==> config.mk <==
export PLATFORM = ihp-sg13g2
export DESIGN_NAME = rnn_matvec_ctrl
export DESIGN_NICKNAME = d
export VERILOG_FILES = /design/src/rtl/rnn_pkg.sv /design/src/rtl/rnn_mac_sat.sv /design/src/rtl/rnn_matvec_ctrl.sv
export SDC_FILE = /design/constraint.sdc
export NUM_CORES = 1
export LEC_CHECK = 0
export CORE_MARGIN = 20
export CORE_UTILIZATION = 40
export CTS_CLUSTER_DIAMETER = 50
export DETAILED_ROUTE_END_ITERATION = 10
export DONT_BUFFER_PORTS = 1
export HOLD_SLACK_MARGIN = 0.03
export PLACE_DENSITY = 0.56
export SLEW_MARGIN = 20
export SYNTH_ARGS = -nofsm -noshare
export SYNTH_HDL_FRONTEND = slang
export SYNTH_SLANG_ARGS = --single-unit
==> constraint.sdc <==
create_clock -name clk -period 7.6 [get_ports clk]
set_input_delay 0 -clock clk [delete_from_list [all_inputs] [get_ports clk]]
set_output_delay 0 -clock clk [all_outputs]
set_load 0.01 [all_outputs]
==> src/rtl/rnn_pkg.sv <==
// rtl/rnn_pkg.sv - shared state encoding, default widths and the Q-format saturation helper
package rnn_pkg;

    typedef enum logic [2:0] {IDLE, LOAD_W, LOAD_X, MAC, OUT} state_e;

    localparam int DW_DEF   = 16;
    localparam int FRAC_DEF = 8;

    // Clamp a sign-extended value to the signed range of a dw-bit word.
    function automatic logic signed [63:0] sat_q(input logic signed [63:0] v,
                                                 input int unsigned dw);
        logic signed [63:0] hi;
        logic signed [63:0] lo;
        hi = (64'sd1 <<< (dw - 1)) - 64'sd1;
        lo = -(64'sd1 <<< (dw - 1));
        if (v > hi) begin
            return hi;
        end
        if (v < lo) begin
            return lo;
        end
        return v;
    endfunction

endpackage

==> src/rtl/rnn_mac_sat.sv <==
// rtl/rnn_mac_sat.sv - single MAC with row accumulator, Q-format shift and saturating result register
module rnn_mac_sat
    import rnn_pkg::*;
#(
    parameter int DW    = DW_DEF,
    parameter int FRAC  = FRAC_DEF,
    parameter int ACC_W = 40
) (
    input  logic          clk,
    input  logic          reset,
    input  logic          mac_en_i,
    input  logic          first_i,
    input  logic          capture_i,
    input  logic [DW-1:0] w_i,
    input  logic [DW-1:0] x_i,
    output logic [DW-1:0] y_o
);

    logic signed [2*DW-1:0]  prod;
    logic signed [ACC_W-1:0] prod_ext;
    logic signed [ACC_W-1:0] acc_q, acc_d;
    logic signed [ACC_W-1:0] shifted;
    logic signed [63:0]      shifted_ext;
    logic        [DW-1:0]    y_q, y_d;

    assign prod     = $signed(w_i) * $signed(x_i);
    assign prod_ext = {{(ACC_W - 2*DW){prod[2*DW-1]}}, prod};

    // The first product of a row overwrites the accumulator so no stale row leaks in.
    always_comb begin
        acc_d = acc_q;
        if (mac_en_i) begin
            acc_d = first_i ? prod_ext : acc_q + prod_ext;
        end
    end

    // Capture uses acc_d so the final product of the row is included.
    assign shifted     = acc_d >>> FRAC;
    assign shifted_ext = {{(64 - ACC_W){shifted[ACC_W-1]}}, shifted};

    always_comb begin
        y_d = y_q;
        if (capture_i) begin
            y_d = DW'(sat_q(shifted_ext, DW));
        end
    end

    always_ff @(posedge clk) begin
        if (reset) begin
            acc_q <= '0;
            y_q   <= '0;
        end else begin
            acc_q <= acc_d;
            y_q   <= y_d;
        end
    end

    assign y_o = y_q;

endmodule

==> src/rtl/rnn_matvec_ctrl.sv <==
// rtl/rnn_matvec_ctrl.sv - load/MAC/output sequencer computing y = W*x for one RNN cell step
module rnn_matvec_ctrl
    import rnn_pkg::*;
#(
    parameter int ROWS   = 2,
    parameter int COLS   = 4,
    parameter int DW     = DW_DEF,
    parameter int FRAC   = FRAC_DEF,
    parameter int ACC_W  = 40,
    parameter int SELI_W = 2,
    parameter int SELJ_W = 4
) (
    input  logic              clk,
    input  logic              reset,
    input  logic              start,
    input  logic              load_x_only,
    output logic              busy,
    output logic              done,
    input  logic              in_valid,
    output logic              in_ready,
    input  logic [DW-1:0]     in_data,
    output logic              w_write,
    output logic [SELI_W-1:0] w_seli,
    output logic [SELJ_W-1:0] w_selj,
    output logic [DW-1:0]     w_din,
    input  logic [DW-1:0]     w_dout,
    output logic              x_write,
    output logic [SELJ_W-1:0] x_sel,
    output logic [DW-1:0]     x_din,
    input  logic [DW-1:0]     x_dout,
    output logic              y_valid,
    input  logic              y_ready,
    output logic [DW-1:0]     y_data,
    output logic [SELI_W-1:0] y_idx
);

    localparam logic [SELI_W-1:0] I_LAST = SELI_W'(ROWS - 1);
    localparam logic [SELJ_W-1:0] J_LAST = SELJ_W'(COLS - 1);

    state_e            state_q, state_d;
    logic [SELI_W-1:0] i_q, i_d;
    logic [SELJ_W-1:0] j_q, j_d;
    logic              done_q, done_d;
    logic              xfer;
    logic              mac_en;

    assign in_ready = (state_q == LOAD_W) || (state_q == LOAD_X);
    assign xfer     = in_valid && in_ready;
    assign mac_en   = (state_q == MAC);

    always_comb begin
        state_d = state_q;
        i_d     = i_q;
        j_d     = j_q;
        done_d  = 1'b0;
        case (state_q)
            IDLE: begin
                if (start) begin
                    state_d = load_x_only ? LOAD_X : LOAD_W;
                    i_d     = '0;
                    j_d     = '0;
                end
            end
            LOAD_W: begin
                if (xfer) begin
                    if (j_q == J_LAST) begin
                        j_d = '0;
                        if (i_q == I_LAST) begin
                            i_d     = '0;
                            state_d = LOAD_X;
                        end else begin
                            i_d = i_q + 1'b1;
                        end
                    end else begin
                        j_d = j_q + 1'b1;
                    end
                end
            end
            LOAD_X: begin
                if (xfer) begin
                    if (j_q == J_LAST) begin
                        j_d     = '0;
                        i_d     = '0;
                        state_d = MAC;
                    end else begin
                        j_d = j_q + 1'b1;
                    end
                end
            end
            MAC: begin
                if (j_q == J_LAST) begin
                    j_d     = '0;
                    state_d = OUT;
                end else begin
                    j_d = j_q + 1'b1;
                end
            end
            OUT: begin
                if (y_ready) begin
                    if (i_q == I_LAST) begin
                        i_d     = '0;
                        state_d = IDLE;
                        done_d  = 1'b1;
                    end else begin
                        i_d     = i_q + 1'b1;
                        state_d = MAC;
                    end
                end
            end
            default: state_d = IDLE;
        endcase
    end

    always_ff @(posedge clk) begin
        if (reset) begin
            state_q <= IDLE;
            i_q     <= '0;
            j_q     <= '0;
            done_q  <= 1'b0;
        end else begin
            state_q <= state_d;
            i_q     <= i_d;
            j_q     <= j_d;
            done_q  <= done_d;
        end
    end

    rnn_mac_sat #(
        .DW   (DW),
        .FRAC (FRAC),
        .ACC_W(ACC_W)
    ) u_mac (
        .clk      (clk),
        .reset    (reset),
        .mac_en_i (mac_en),
        .first_i  (j_q == '0),
        .capture_i(mac_en && (j_q == J_LAST)),
        .w_i      (w_dout),
        .x_i      (x_dout),
        .y_o      (y_data)
    );

    assign busy    = (state_q != IDLE);
    assign done    = done_q;
    assign w_write = xfer && (state_q == LOAD_W);
    assign x_write = xfer && (state_q == LOAD_X);
    assign w_seli  = i_q;
    assign w_selj  = j_q;
    assign x_sel   = j_q;
    assign w_din   = in_data;
    assign x_din   = in_data;
    assign y_valid = (state_q == OUT);
    assign y_idx   = i_q;

endmodule

Yosys cells after proc, flatten, opt, wreduce, memory -nomap -nowiden. Cells that the tools add are included.

Reductions and logical operators: 15. Magnitude comparators: 2. Bitwise gates (word level): 2. Add/sub/neg operators: 3. $mul: 1. Mux-type cells: 35. Eq/ne operators: 15.

Operators with widths (number): 40-bit 2-to-1 mux (2); 16-bit 2-to-1 mux (4); 40-bit by 32-bit adder with 40-bit output (1); 32-bit by 16-bit greater-than comparator with 1-bit output (second input constant) (1); 32-bit by 16-bit < comparator with 1-bit output (second input constant) (1); 16-bit by 16-bit multiplier with 32-bit output (1); 3-bit 2-to-1 mux (8); 2-bit 2-to-1 mux (9); 3-bit one-hot mux with 5 select lines (1); 4-bit 2-to-1 mux (3); 2-bit by 1-bit != test with 1-bit output (second input constant) (6); 4-bit one-hot mux with 3 select lines (1); 2-bit one-hot mux with 4 select lines (1); 8-bit AND reduction (1); 7-bit AND reduction (1); 3-bit by 2-bit == test with 1-bit output (second input constant) (2); 1-bit 2-to-1 mux (6); 2-bit != test (second input constant) (3); 3-bit nonzero test (2); 4-bit by 1-bit adder with 4-bit output (second input constant) (1); 4-bit by 2-bit == test with 1-bit output (second input constant) (1); 1-bit logical AND (4); 4-bit logical NOT (1); 4-bit nonzero test (1); 10 further kinds (11).

Logic and storage cells: 80. Input port bits: 54. Register bits: 66. Output and inout bits: 66.

Logic depth before layout (Yosys ltp). Gate-level depths: netlist of run 1.

Depth after elaboration: 11. Mapped depth: 53. Depth with buffers taken out: 35.

Hierarchy. From an unflattened synthesis of run 1, not the netlist that was laid out.

Cells, all modules: 3691. Area total of the unflattened synthesis: 39797.5 µm².

By module, submodules not included: rnn_mac_sat (cells an instance 3566, instances 1, seq. area each 2743.4 µm², area an instance 38280.8 µm²); rnn_matvec_ctrl (cells an instance 125, instances 1, seq. area each 489.9 µm², area an instance 1516.8 µm²).

Worst setup path after synthesis of run 1. Ideal clock, no wire load.

Kind: input port to flip-flop. Start point: input port w_dout[11]. End point: register u_mac.y_q[10] (netlist: u_mac.y_o[10]). Library setup time: 0.127 ns. Arrival: 5.333 ns. Data required time: 7.473 ns. Path buffers: 14. Path slack: 2.140 ns. Stages: 49. Cell sequence: buf_4 -> nand2_1 -> xnor2_1 -> xnor2_1 -> xor2_1 -> xnor2_1 -> buf_1 -> xor2_1 -> mux2_1 -> buf_1 -> or2_1 -> buf_1 -> nor3_2 -> or3_1 -> buf_4 -> and2_1 -> buf_2 -> a221oi_1 -> [... 13 more ...] -> o21ai_1 -> nand3_1 -> buf_4 -> o21ai_1 -> a21o_2 -> buf_8 -> a21o_2 -> buf_8 -> buf_16 -> mux2_1 -> a21oi_1 -> o21ai_1 -> or4_1 -> o21ai_1 -> buf_8 -> buf_16 -> o21ai_1 -> a21oi_2.

Cells in the longest elaborated chain, start to end: 10. Elaborated cells between the ends (all ways): 14. Classes of those cells: add/sub (1); mul (1); order compare (2); mux (10).

Ends and longest elaborated chain: start, declared (line rnn_matvec_ctrl.sv:26) `input logic [DW-1:0] w_dout,`; 16-bit by 16-bit multiplier with 32-bit output (*) (line rnn_mac_sat.sv:26) `assign prod = $signed(w_i) * $signed(x_i);`; 40-bit by 32-bit adder with 40-bit output (line rnn_mac_sat.sv:33) `acc_d = first_i ? prod_ext : acc_q + prod_ext;`; 40-bit 2-to-1 mux (*) (line rnn_mac_sat.sv:33); 40-bit 2-to-1 mux (*) (line rnn_mac_sat.sv:32) `if (mac_en_i) begin`; 32-bit by 16-bit < comparator with 1-bit output (line rnn_pkg.sv:19) `if (v < lo) begin`; 1-bit 2-to-1 mux (2 in series) (line rnn_pkg.sv:19); 1-bit 2-to-1 mux (line rnn_mac_sat.sv:43) `if (capture_i) begin`; 16-bit 2-to-1 mux (line rnn_pkg.sv:22) `return v;`; 16-bit 2-to-1 mux (*) (line rnn_pkg.sv:19); end signal, assigned (line rnn_mac_sat.sv:54) `y_q <= y_d;`; end, declared (line rnn_mac_sat.sv:24) `logic [DW-1:0] y_q, y_d;`.

Every way passes the cells marked *; elsewhere a longest branch is shown, timed or not. The select of a mux whose other input is x is not followed. A chain may end at the register's enable or synchronous reset.

Worst setup path in the final report of run 1.
Start point: input port w_dout[3]. End point: register u_mac.y_q[6] (netlist: u_mac.y_o[6]).

The elaborated chain is that of the path after synthesis.

==> summary.md, run 1 <==
| Metric | Value |
|---|---|
| Vias per cell | 6.827 |
| CTS buffer count | 17 |
| IO buf count | 0 |
| Syn Area/Cell | 10.86 um^2 |
| Die Footprint | 132900 um^2 |
| Commonest cells post-synth | 526 x nand2_1, 369 x o21ai_1, 364 x xnor2_1 |
| CTS Buffer Depth | 2 |
| Top-count cell post-synth | nand2_1 |
| Routed length per instance | 26.70 um |
| Clock Skew | 0.02421 ns |
| Fin. max-slew vios | 0 |
| Fmax achieved | 149.2 MHz |
| RSZ-0062 raised after global routing | false |
| Unique masters post-synth | 39 |
| TritonRoute pass-1 iters | 4 |
| Clock slew at reported path FFs | 0.02 ns |
| Tapcell count | 0 |
| Slowest cell on crit path | a221oi_1 |
| Core area | 104100 um^2 |
| Final setup violation count | 0 |
| Arr. time, crit path | 6.80 ns |
| H-tree depth | 4 |
| Slew HR | 77.51% |
| Area Overhead vs Synth | -8.201% |
| Critical Path Fanout Max | 34 |
| Final #Nets | 3578 |
| Max cap viols | 0 |
| Area leader, netlist | xnor2_1 |
| Crit share post-route | 88.16% |
| Synth Instances | 3880 |
| Total number of vias | 24140 |
| Failing checks | fanout limit |
| Die height | 364.6 um |
| Clk sinks | 66 |
| Sequential area share after synthesis | 7.672% |
| Antenna viol nets, final | 0 |
| Critical Path End Type | register |
| Yosys warning count | 1 |
| Core Rows | 85 |
| I/O Pins | 120 |
| GRT Overall Usage | 8.972% |
| Gr ovfl total | 0 |
| DRT Metal2 WL | 49800 um |
| Die Wd | 364.6 um |
| Vias in the first global route | 22190 |
| Highest metal used | Metal4 |
| Fin crit period | 6.700 ns |
| Setup Crit Path Kind | primary input to register |
| CP peak stage delay | 0.40 ns |
| Outcome | finished, violations left |
| Share of the synthesized area in the top cell type | 12.54% |
| Fraction of layout cells with a size suffix above 1 | 2.036% |
| Critical path launch point type | primary input |
| Routed WL | 94430 um |
| Initial antenna violation count | 0 |
| DR WL Metal4 | 4375 um |
| CTS root buffer | buf_16 |
| Setup_tns | 0 ns |
| DR DRC count | 0 |
| Crit path top cell by count | o21ai_1 |
| Synth area leaders | xnor2_1 13%, nand2_1 9.1%, o21ai_1 7.9% |
| DRT iter0 DRCs | 1485 |
| Initial Util | 40.49% |
| Top_reg_cell synth | dfrbpq_1 |
| Worst-Skew Late Latency | 0.23 ns |
| Setup Buffers After CTS | 0 |
| Largest net degree at the start of global routing | 66 |
| Required @ worst endpoint | 7.70 ns |
| Worst-Margin Slew | 0.5640 ns |
| Final Hold Fails | 0 |
| # fillers | 7074 |
| Detailed Place HPWL | 73710 um |
| Number of synthesized register bits | 66 |
| First-pass GRT wire length | 144900 um |
| Max-fanout violation count | 1 |
| Tightest Hold Check Type | primary input to register |
| Metal3 wire length | 40260 um |
| Post-Syn Area | 42150 um^2 |
| Routability cong. | 0.4788 |
| Diodes inserted | 0 |
| CTS tree | done |
[through the flow]
stage / std cells / hold WS (ns) / cell area (um^2) / util, % / worst slack (ns)
after CTS: 3525 / 0.03109 / 38610 / 37.09 / 0.9714
after detailed placement: 3474 / 0.00005596 / 37440 / 35.96 / 0.7766
after global placement: 3474 / 0.00005596 / 37440 / 35.96 / 0.8654
final: 3536 / 0.04691 / 38690 / 37.17 / 0.8996
after global routing: 3536 / 0.05775 / 38690 / 37.17 / 0.1595
after floorplan: 3945 / 0.06692 / 42620 / - / 2.140
[registers in the layout, indices dropped and copies added (netlist names)]
name	count
u_mac.acc_q	40
u_mac.y_o	16
done	1
w_selj	4
state_q	3
w_seli	2
[kinds of logic (layout without fill, tap and decap cells)]
family          count (synthesis)  in the layout  synth area share [%]
other cells                     1             66               0.01722
buf+inv                       647            238                 14.81
xor+xnor                      519            519                 17.88
mux                            69             69                 2.971
flops                          66             66                 7.672
simple gates                 1615           1615                 33.20
compound gates                963            963                 23.45
[repair_timing]
| item | in CTS | in global routing |
|---|---|---|
| hold endpoints to repair | 98 | 0 |
| endpoints found under the setup margin | 0 | 0 |
| resized for setup | 0 | 0 |
| hold buffers | 20 | 0 |
[layout make-up]
class / count / area (um^2) / share of cell area, %
tie: 66 / 479.0 / 1.238
multi-input combinational: 3166 / 32660 / 84.43
inverter: 121 / 660.4 / 1.707
sequential: 66 / 3233 / 8.357
clock inverter: 14 / 76.20 / 0.1970
clock buffer: 17 / 771.1 / 1.993
timing repair buffer: 86 / 805.6 / 2.082
[placed cells by master (no fill, tap or decap), drive strengths merged]
master,Yosys,routed
tiehi,1,66
inv,121,135
nor3,82,82
nand3,144,144
nand3b,34,34
and4,21,21
a21o,111,111
xor2,155,155
and3,39,39
a21oi,295,295
or3,26,26
dlygate4sd3,0,20
and2,100,100
nand2,532,532
xnor2,364,364
nor2b,42,42
buf,526,83
or4,7,7
o21ai,369,369
nand2b,67,67
mux2,69,69
or2,76,76
nand4,106,106
a22oi,120,120
nor2,310,310
a221oi,68,68
dfrbpq,66,66
nor4,29,29
[routing by layer]
| metal | vias up | GRT usage (%) |
|---|---|---|
| Metal1 | 12280 | - |
| Metal2 | 11210 | 22.83 |
| Metal3 | 649 | 13.81 |
| Metal4 | 0 | 0.1753 |
| Metal5 | - | 0 |
[final timing paths]
check / endpoint / from / slack (ns) / cells past startpoint
worst min-delay path: u_mac.acc_q[0]$_SDFFE_PP0P_ / x_dout[0] / 0.05 / 3
worst min register to register: u_mac.acc_q[11]$_SDFF_PP0_ / u_mac.acc_q[11]$_SDFF_PP0_ / 0.33 / 2
worst max register to register: u_mac.y_o[6]$_SDFFE_PP0P_ / u_mac.acc_q[0]$_SDFFE_PP0P_ / 1.13 / 37
worst max-delay path: u_mac.y_o[6]$_SDFFE_PP0P_ / w_dout[3] / 0.90 / 37
[worst max-delay path: cells and delay by family]
family                 cells  cell delay [ns]
multiplexers               2             0.43
buffers and inverters      2             0.45
XOR/XNOR                   4             0.64
AND/OR/NAND/NOR           11             1.92
AO/OA/AOI/OAI             18             3.34
Power of run 1 is not shown: default switching activity piles up to over one toggle a cycle in this logic, so the estimate is an artifact.
==> inputs of run 2 (changes only) <==
==> constraint.sdc (replaced) <==
create_clock -name clk -period 6.7 [get_ports clk]
set_input_delay 0 -clock clk [delete_from_list [all_inputs] [get_ports clk]]
set_output_delay 0 -clock clk [all_outputs]
set_load 0.01 [all_outputs]
==> run 2 against run 1 <==
Against the previous run: the run still ends with fanout limit unresolved; hold slack worse by 0.027 ns; design area up 0.65%; final cell count up 0.88%; worst setup slack worse by 0.32 ns; sequential cell count unchanged; core utilization up 0.24 points; die area unchanged; clock skew down 0.017 ns; critical endpoint unchanged.
==> summary.md, run 2 (synthesis results as in run 1) <==
| Metric | Value |
|---|---|
| Place WS | 0.2147 ns (-0.5619 ns) |
| Reg2reg path depth | 37 (unchanged) |
| Final #Nets | 3609 (+0.87%) |
| Routability cong. | 0.4795 (+0.15%) |
| Arr. time, crit path | 6.21 ns (-0.59 ns) |
| Most common cell after layout, fill and taps aside | nand2_1 |
| CTS Buffer Depth | 2 (unchanged) |
| Crit share post-route | 91.32% |
| RR Startpoint | u_mac.acc_q[0]$_SDFFE_PP0P_ |
| GRT Overall Usage | 8.868% (-0.10 points) |
| Worst hold path stage count | 3 (unchanged) |
| Metal3 wire length | 40130 um (-0.33%) |
| Critical path launch point type | primary input |
| Largest net degree at the start of global routing | 66 (unchanged) |
| Final setup violation count | 0 (unchanged) |
| Max-fanout violation count | 1 (unchanged) |
| Highest metal used | Metal5 |
| RSZ-0062 raised after global routing | false |
| DRT iter0 DRCs | 1509 (+1.6%) |
| CTS buffer count | 17 (unchanged) |
| Min-delay src | w_dout[0] |
| Critical Path End Type | register |
| Vias in the first global route | 22550 (+1.6%) |
| Crit path top cell by count | o21ai_1 |
| Tapcell count | 0 (unchanged) |
| Routed length per instance | 26.26 um (-1.7%) |
| Fraction of layout cells with a size suffix above 1 | 2.215% (+0.18 points) |
| Total number of vias | 24120 (-0.083%) |
| H-tree depth | 4 (unchanged) |
| Max cap viols | 0 (unchanged) |
| Gr ovfl total | 0 (unchanged) |
| Critical Path Fanout Max | 31 (-8.8%) |
| Worst-Skew Late Latency | 0.22 ns (about the same) |
| Worst R2R Setup Slack | 0.59 ns (-0.54 ns) |
| Hold_ws | 0.01987 ns (-0.02704 ns) |
| TritonRoute pass-1 iters | 5 (+1) |
| Initial antenna violation count | 0 (unchanged) |
| Area Overhead vs Synth | -7.602% |
| Slack of the critical path | 0.5814 ns (-0.3182 ns) |
| Fmax achieved | 163.4 MHz |
| Commonest non-fill, non-tap cells in the layout | 526 x nand2_1, 369 x o21ai_1, 364 x xnor2_1 |
| Clock slew at reported path FFs | 0.02 ns (about the same) |
| Failing checks | fanout limit |
| Clock Skew | 0.007425 ns (-0.01679 ns) |
| Final Hold Fails | 0 (unchanged) |
| Setup_tns | 0 ns (unchanged) |
| Required @ worst endpoint | 6.79 ns (-0.91 ns) |
| CTS tree | done |
| I/O Pins | 120 (unchanged) |
| DRT Metal2 WL | 48020 um (-3.6%) |
| Detailed Place HPWL | 73180 um (-0.72%) |
| Biggest register | u_mac.acc_q |
| Reg-to-reg critical path endpoint | u_mac.y_o[6]$_SDFFE_PP0P_ |
| Core Rows | 85 (unchanged) |
| Max reg flops | 40 (unchanged) |
| Setup Crit Path Kind | primary input to register |
| Initial Util | 40.49% (unchanged) |
| Antenna viol nets, final | 0 (unchanged) |
| First-pass GRT wire length | 143700 um (-0.84%) |
| DR DRC count | 0 (unchanged) |
| Core area | 104100 um^2 (unchanged) |
| Vias per cell | 6.762 (-0.95%) |
| CTS root buffer | buf_16 |
| Slowest cell on crit path | a221oi_1 |
| Fin. max-slew vios | 0 (unchanged) |
| Die Footprint | 132900 um^2 (unchanged) |
| Worst-Margin Slew | 0.6407 ns (+0.07674 ns) |
| CP peak stage delay | 0.32 ns (-0.08 ns) |
| Fin crit period | 6.119 ns |
| Tightest Hold Check Type | primary input to register |
| Clk sinks | 66 (unchanged) |
| Hold Path End | u_mac.acc_q[0]$_SDFFE_PP0P_ |
| DR WL Metal4 | 5337 um (+22%) |
| Die Wd | 364.6 um (unchanged) |
| IO buf count | 0 (unchanged) |
| Die height | 364.6 um (unchanged) |
| Slew HR | 74.45% (-3.1 points) |
| Diodes inserted | 0 (unchanged) |
| Routed WL | 93670 um (-0.80%) |
| Outcome | finished, violations left |
run 2: cell count changes in the layout (fill, tap and decap cells not counted), sizes merged:
cell  delta
buf     +31
run 2: worst max-delay path by stage:
| stage | start | end |
|---|---|---|
| 3_3_place_gp | w_dout[0] | u_mac.y_o[5]$_SDFFE_PP0P_ |
| 2_1_floorplan | w_dout[11] | u_mac.y_o[10]$_SDFFE_PP0P_ |
| 6_report | w_dout[4] | u_mac.y_o[6]$_SDFFE_PP0P_ |
| 3_5_place_dp | w_dout[0] | u_mac.y_o[6]$_SDFFE_PP0P_ |
| 4_1_cts | w_dout[0] | u_mac.y_o[6]$_SDFFE_PP0P_ |
| 5_1_grt | w_dout[2] | u_mac.y_o[6]$_SDFFE_PP0P_ |
run 2: critical path: cells and delay by family:
kind / cells / cell delay, ns
compound gates: 20 / 3.28
simple gates: 9 / 1.41
mux: 3 / 0.58
xor+xnor: 3 / 0.53
buf+inv: 2 / 0.38
run 2: what timing repair did:
item                       CTS  global route
hold buffers                20             0
hold endpoints to repair    98             0
setup endpoints to repair    0            15
resized for setup            0             1
setup buffers                0            13
run 2: through the flow:
step | util [%] | area [um^2] | instances
floorplan | - | 42620 | 3945
global placement | 36.09 | 37570 | 3492
detailed placement | 36.09 | 37570 | 3492
CTS | 37.21 | 38740 | 3543
global route | 37.41 | 38940 | 3567
finish | 37.41 | 38940 | 3567
run 2: area by class of cell:
class | instances | area (um^2)
flip-flops and latches | 66 | 3233
inverters | 121 | 660.4
repair buffers | 117 | 1047
fillers | 7055 | 65160
multi-input cells | 3166 | 32680
clock inverters | 14 | 76.20
tie cells | 66 | 479.0
clock buffers | 17 | 771.1
run 2: layer usage:
layer | up-vias | GRT usage (%)
Metal1 | 12340 | -
Metal2 | 11100 | 21.78
Metal3 | 677 | 14.11
Metal4 | 8 | 0.2964
Metal5 | - | 0.06420
Power of run 2 is left out for the same reason.
==> inputs of run 3 (changes only) <==
--- a/config.mk
+++ b/config.mk
@@ -15,4 +15,5 @@
 export SLEW_MARGIN = 20
 export SYNTH_ARGS = -nofsm -noshare
 export SYNTH_HDL_FRONTEND = slang
+export SYNTH_HIERARCHICAL = 1
 export SYNTH_SLANG_ARGS = --single-unit
==> run 3 against run 2 <==
Against the previous run: the flow still finishes with violations (fanout limit); synthesized cell count shrank 4.9%; clock skew shrank 0.0014 ns; routed wire length shrank 5.8%; sequential share of layout area grew 0.20 points; worst setup slack gained 0.047 ns; clock-buffer cell count is the same; die area shrank 5.0%; core utilization grew 1.5 points; first-iteration DRC count shrank 6.9%.
==> summary.md, run 3 <==
| Metric | Value |
|---|---|
| CP peak stage delay | 0.31 ns (about the same) |
| H-tree depth | 4 (unchanged) |
| RSZ-0062 raised after global routing | false |
| Vias in the first global route | 21160 (-6.1%) |
| Placed Cells | 3395 (-2.8%) |
| Routed length per instance | 25.45 um (-3.1%) |
| CTS buffer count | 17 (unchanged) |
| Most common cell after layout, fill and taps aside | nand2_1 |
| Setup Crit Path Kind | primary input to register |
| Area of the multi-input gates | 31640 um^2 (-3.2%) |
| DRT iter0 DRCs | 1405 (-6.9%) |
| Antenna viol nets, final | 0 (unchanged) |
| Fin. max-slew vios | 0 (unchanged) |
| RR Startpoint | u_mac/acc_q[1]$_SDFFE_PP0P_ |
| Fin crit period | 6.071 ns (-0.04746 ns) |
| CP startpoint | x_dout[4] |
| Clock slew at reported path FFs | 0.02 ns (about the same) |
| Sequential area share after synthesis | 8.124% (+0.45 points) |
| Arr. time, crit path | 6.17 ns (-0.04 ns) |
| Synth area leaders | xnor2_1 14%, nand2_1 9.2%, dfrbpq_1 8.1% |
| Largest net degree at the start of global routing | 49 (-26%) |
| Placement Cell Area | 36670 um^2 (-2.4%) |
| Slowest cell on crit path | xor2_1 |
| Final setup violation count | 0 (unchanged) |
| Fraction of layout cells with a size suffix above 1 | 1.443% (-0.77 points) |
| Top_reg_cell synth | dfrbpq_1 |
| Final instance area | 38010 um^2 (-2.4%) |
| Clock Skew | 0.006050 ns (-0.001375 ns) |
| # fillers | 6596 (-6.5%) |
| Crit path top cell by count | xnor2_1 |
| Slew HR | 79.63% (+5.2 points) |
| Reg-to-reg critical path endpoint | u_mac/y_o[8]$_SDFFE_PP0P_ |
| Die height | 355.4 um (-2.5%) |
| Synth Instances | 3691 (-4.9%) |
| CP endpoint | u_mac/y_o[8]$_SDFFE_PP0P_ |
| Metal3 wire length | 35940 um (-10%) |
| Unique masters post-synth | 39 (unchanged) |
| Fmax achieved | 164.7 MHz (+0.78%) |
| Register area | 3233 um^2 (unchanged) |
| Reg2reg path depth | 37 (unchanged) |
| Initial antenna violation count | 0 (unchanged) |
| Biggest register | u_mac/acc_q |
| First-pass GRT wire length | 137300 um (-4.4%) |
| Core area | 97600 um^2 (-6.2%) |
| Gr ovfl total | 0 (unchanged) |
| Metal3 Use GR | 12.94% (-1.2 points) |
| Required @ worst endpoint | 6.80 ns (about the same) |
| Clk sinks | 66 (unchanged) |
| Critical Path Fanout Max | 37 (+19%) |
| Tapcell count | 0 (unchanged) |
| Area leader, netlist | xnor2_1 |
| Worst R2R Setup Slack | 0.78 ns (+0.19 ns) |
| Max cap viols | 0 (unchanged) |
| Final #Nets | 3507 (-2.8%) |
| Tightest Hold Check Type | primary input to register |
| Grt Metal4 use | 0.1130% (-0.18 points) |
| Yosys warning count | 4 (+3) |
| GR Util Metal2 | 22.98% (+1.2 points) |
| Routability cong. | 0.4772 (-0.48%) |
| Post-Layout Cell Count | 3465 (-2.9%) |
| Place WS | 0.3253 ns (+0.1106 ns) |
| TritonRoute pass-1 iters | 5 (unchanged) |
| Max-fanout violation count | 1 (unchanged) |
| Total number of vias | 23130 (-4.1%) |
| IO buf count | 0 (unchanged) |
| Crit share post-route | 90.61% (-0.71 points) |
| GRT Max-Usage Layer | Metal2 |
| I/O Pins | 120 (unchanged) |
| Number of synthesized register bits | 66 (unchanged) |
| Critical path launch point type | primary input |
| Top-count cell post-synth | nand2_1 |
| GRT Overall Usage | 8.751% (-0.12 points) |
| Final Hold Fails | 0 (unchanged) |
| Vias per cell | 6.676 (-1.3%) |
| CTS tree | done |
| Die Wd | 355.4 um (-2.5%) |
| Critical Path End Type | register |
| Setup_tns | 0 ns (unchanged) |
| Syn Area/Cell | 10.78 um^2 (-0.73%) |
| CTS Buffer Depth | 2 (unchanged) |
| Core Rows | 82 (-3.5%) |
| Slack of the critical path | 0.6289 ns (+0.04746 ns) |
| Detailed Place HPWL | 68220 um (-6.8%) |
| Failing checks | fanout limit |
| Initial Util | 40.78% (+0.29 points) |
| Worst-Skew Late Latency | 0.22 ns (about the same) |
| Post-Syn Area | 39800 um^2 (-5.6%) |
| Worst-Margin Slew | 0.5108 ns (-0.1300 ns) |
| Outcome | finished, violations left |
| DRT Metal2 WL | 48530 um (+1.1%) |
| Commonest non-fill, non-tap cells in the layout | 504 x nand2_1, 371 x xnor2_1, 351 x o21ai_1 |
| Diodes inserted | 0 (unchanged) |
| DR DRC count | 0 (unchanged) |
| CTS root buffer | buf_16 |
| Max reg flops | 40 (unchanged) |
| Routed WL | 88200 um (-5.8%) |
| Share of the synthesized area in the top cell type | 13.53% (+0.99 points) |
| Area Overhead vs Synth | -4.513% |
| Commonest cells post-synth | 504 x nand2_1, 371 x xnor2_1, 351 x o21ai_1 |
| Die Footprint | 126300 um^2 (-5.0%) |
| DR WL Metal4 | 3722 um (-30%) |
-- run 3: changes by cell type in the layout (fill, tap and decap cells not counted), sizes merged, moves of 11 or more --
cell    before  now
nor2       310  277
nand3b      34   16
nand2      532  512
a221oi      68   89
o21ai      369  351
nand2b      67   84
nand4      106   85
or2         76   88
a21oi      295  259
a22oi      120  131
nand3      144   84
inv        135  161
and2       100  114
-- run 3: timing repair --
action,CTS,global route
hold buffers,22,0
resized for setup,0,0
hold endpoints to repair,75,0
setup buffers,0,10
endpoints found under the setup margin,0,15
-- run 3: how the worst min path moves through the flow --
stage,startpoint,endpoint,slack [ns],cells after the start
after floorplan,reset,state_q[0]$_SDFFE_PP0P_,0.05,1
after global placement,in_data[4],w_din[4],0.00005,0
after detailed placement,in_data[4],w_din[4],0.00005,0
after CTS,reset,u_mac/y_o[10]$_SDFFE_PP0P_,0.05,3
after global routing,reset,u_mac/y_o[10]$_SDFFE_PP0P_,0.07,3
final,reset,u_mac/y_o[10]$_SDFFE_PP0P_,0.08,3
-- run 3: worst max-delay path: cells and delay by family --
family	cells	cell delay (ns)
AOI/OAI and AO/OA	15	2.20
and+or+nand+nor	8	1.28
buffers and inverters	4	0.51
xor gates and xnor gates	10	1.98
muxes	1	0.21
-- run 3: per-stage QoR --
| step | util [%] | hold slack [ns] |
|---|---|---|
| floorplan | - | 0.05272 |
| finish | 38.94 | 0.07887 |
| global placement | 37.57 | 0.00005415 |
| global route | 38.94 | 0.06806 |
| detailed placement | 37.57 | 0.00005415 |
| CTS | 38.81 | 0.04742 |
-- run 3: logic make-up after synthesis --
logic type | Yosys count | share of synthesized area [%]
AO/OA/AOI/OAI | 945 | 24.48
multiplexers | 73 | 3.328
XOR/XNOR | 520 | 18.97
AND/OR/NAND/NOR | 1507 | 32.72
flip-flops | 66 | 8.124
buffers and inverters | 578 | 12.35
other | 2 | 0.03647
-- run 3: cell type report --
class,count,share of cell area [%]
Multi-Input combinational cell,3045,83.25
Sequential cell,66,8.507
Clock buffer,17,2.029
Inverter,147,2.105
Timing Repair Buffer,110,2.645
Clock inverter,14,0.2005
Tie cell,66,1.260
-- run 3: metal layers --
layer / vias to the layer above / share of wire [%]
Metal3: 584 / 41
Metal4: 2 / 4.2
Metal2: 10610 / 55
Metal1: 11940 / -
Metal5: - / 0.0023
Power of run 3 is left out for the same reason.
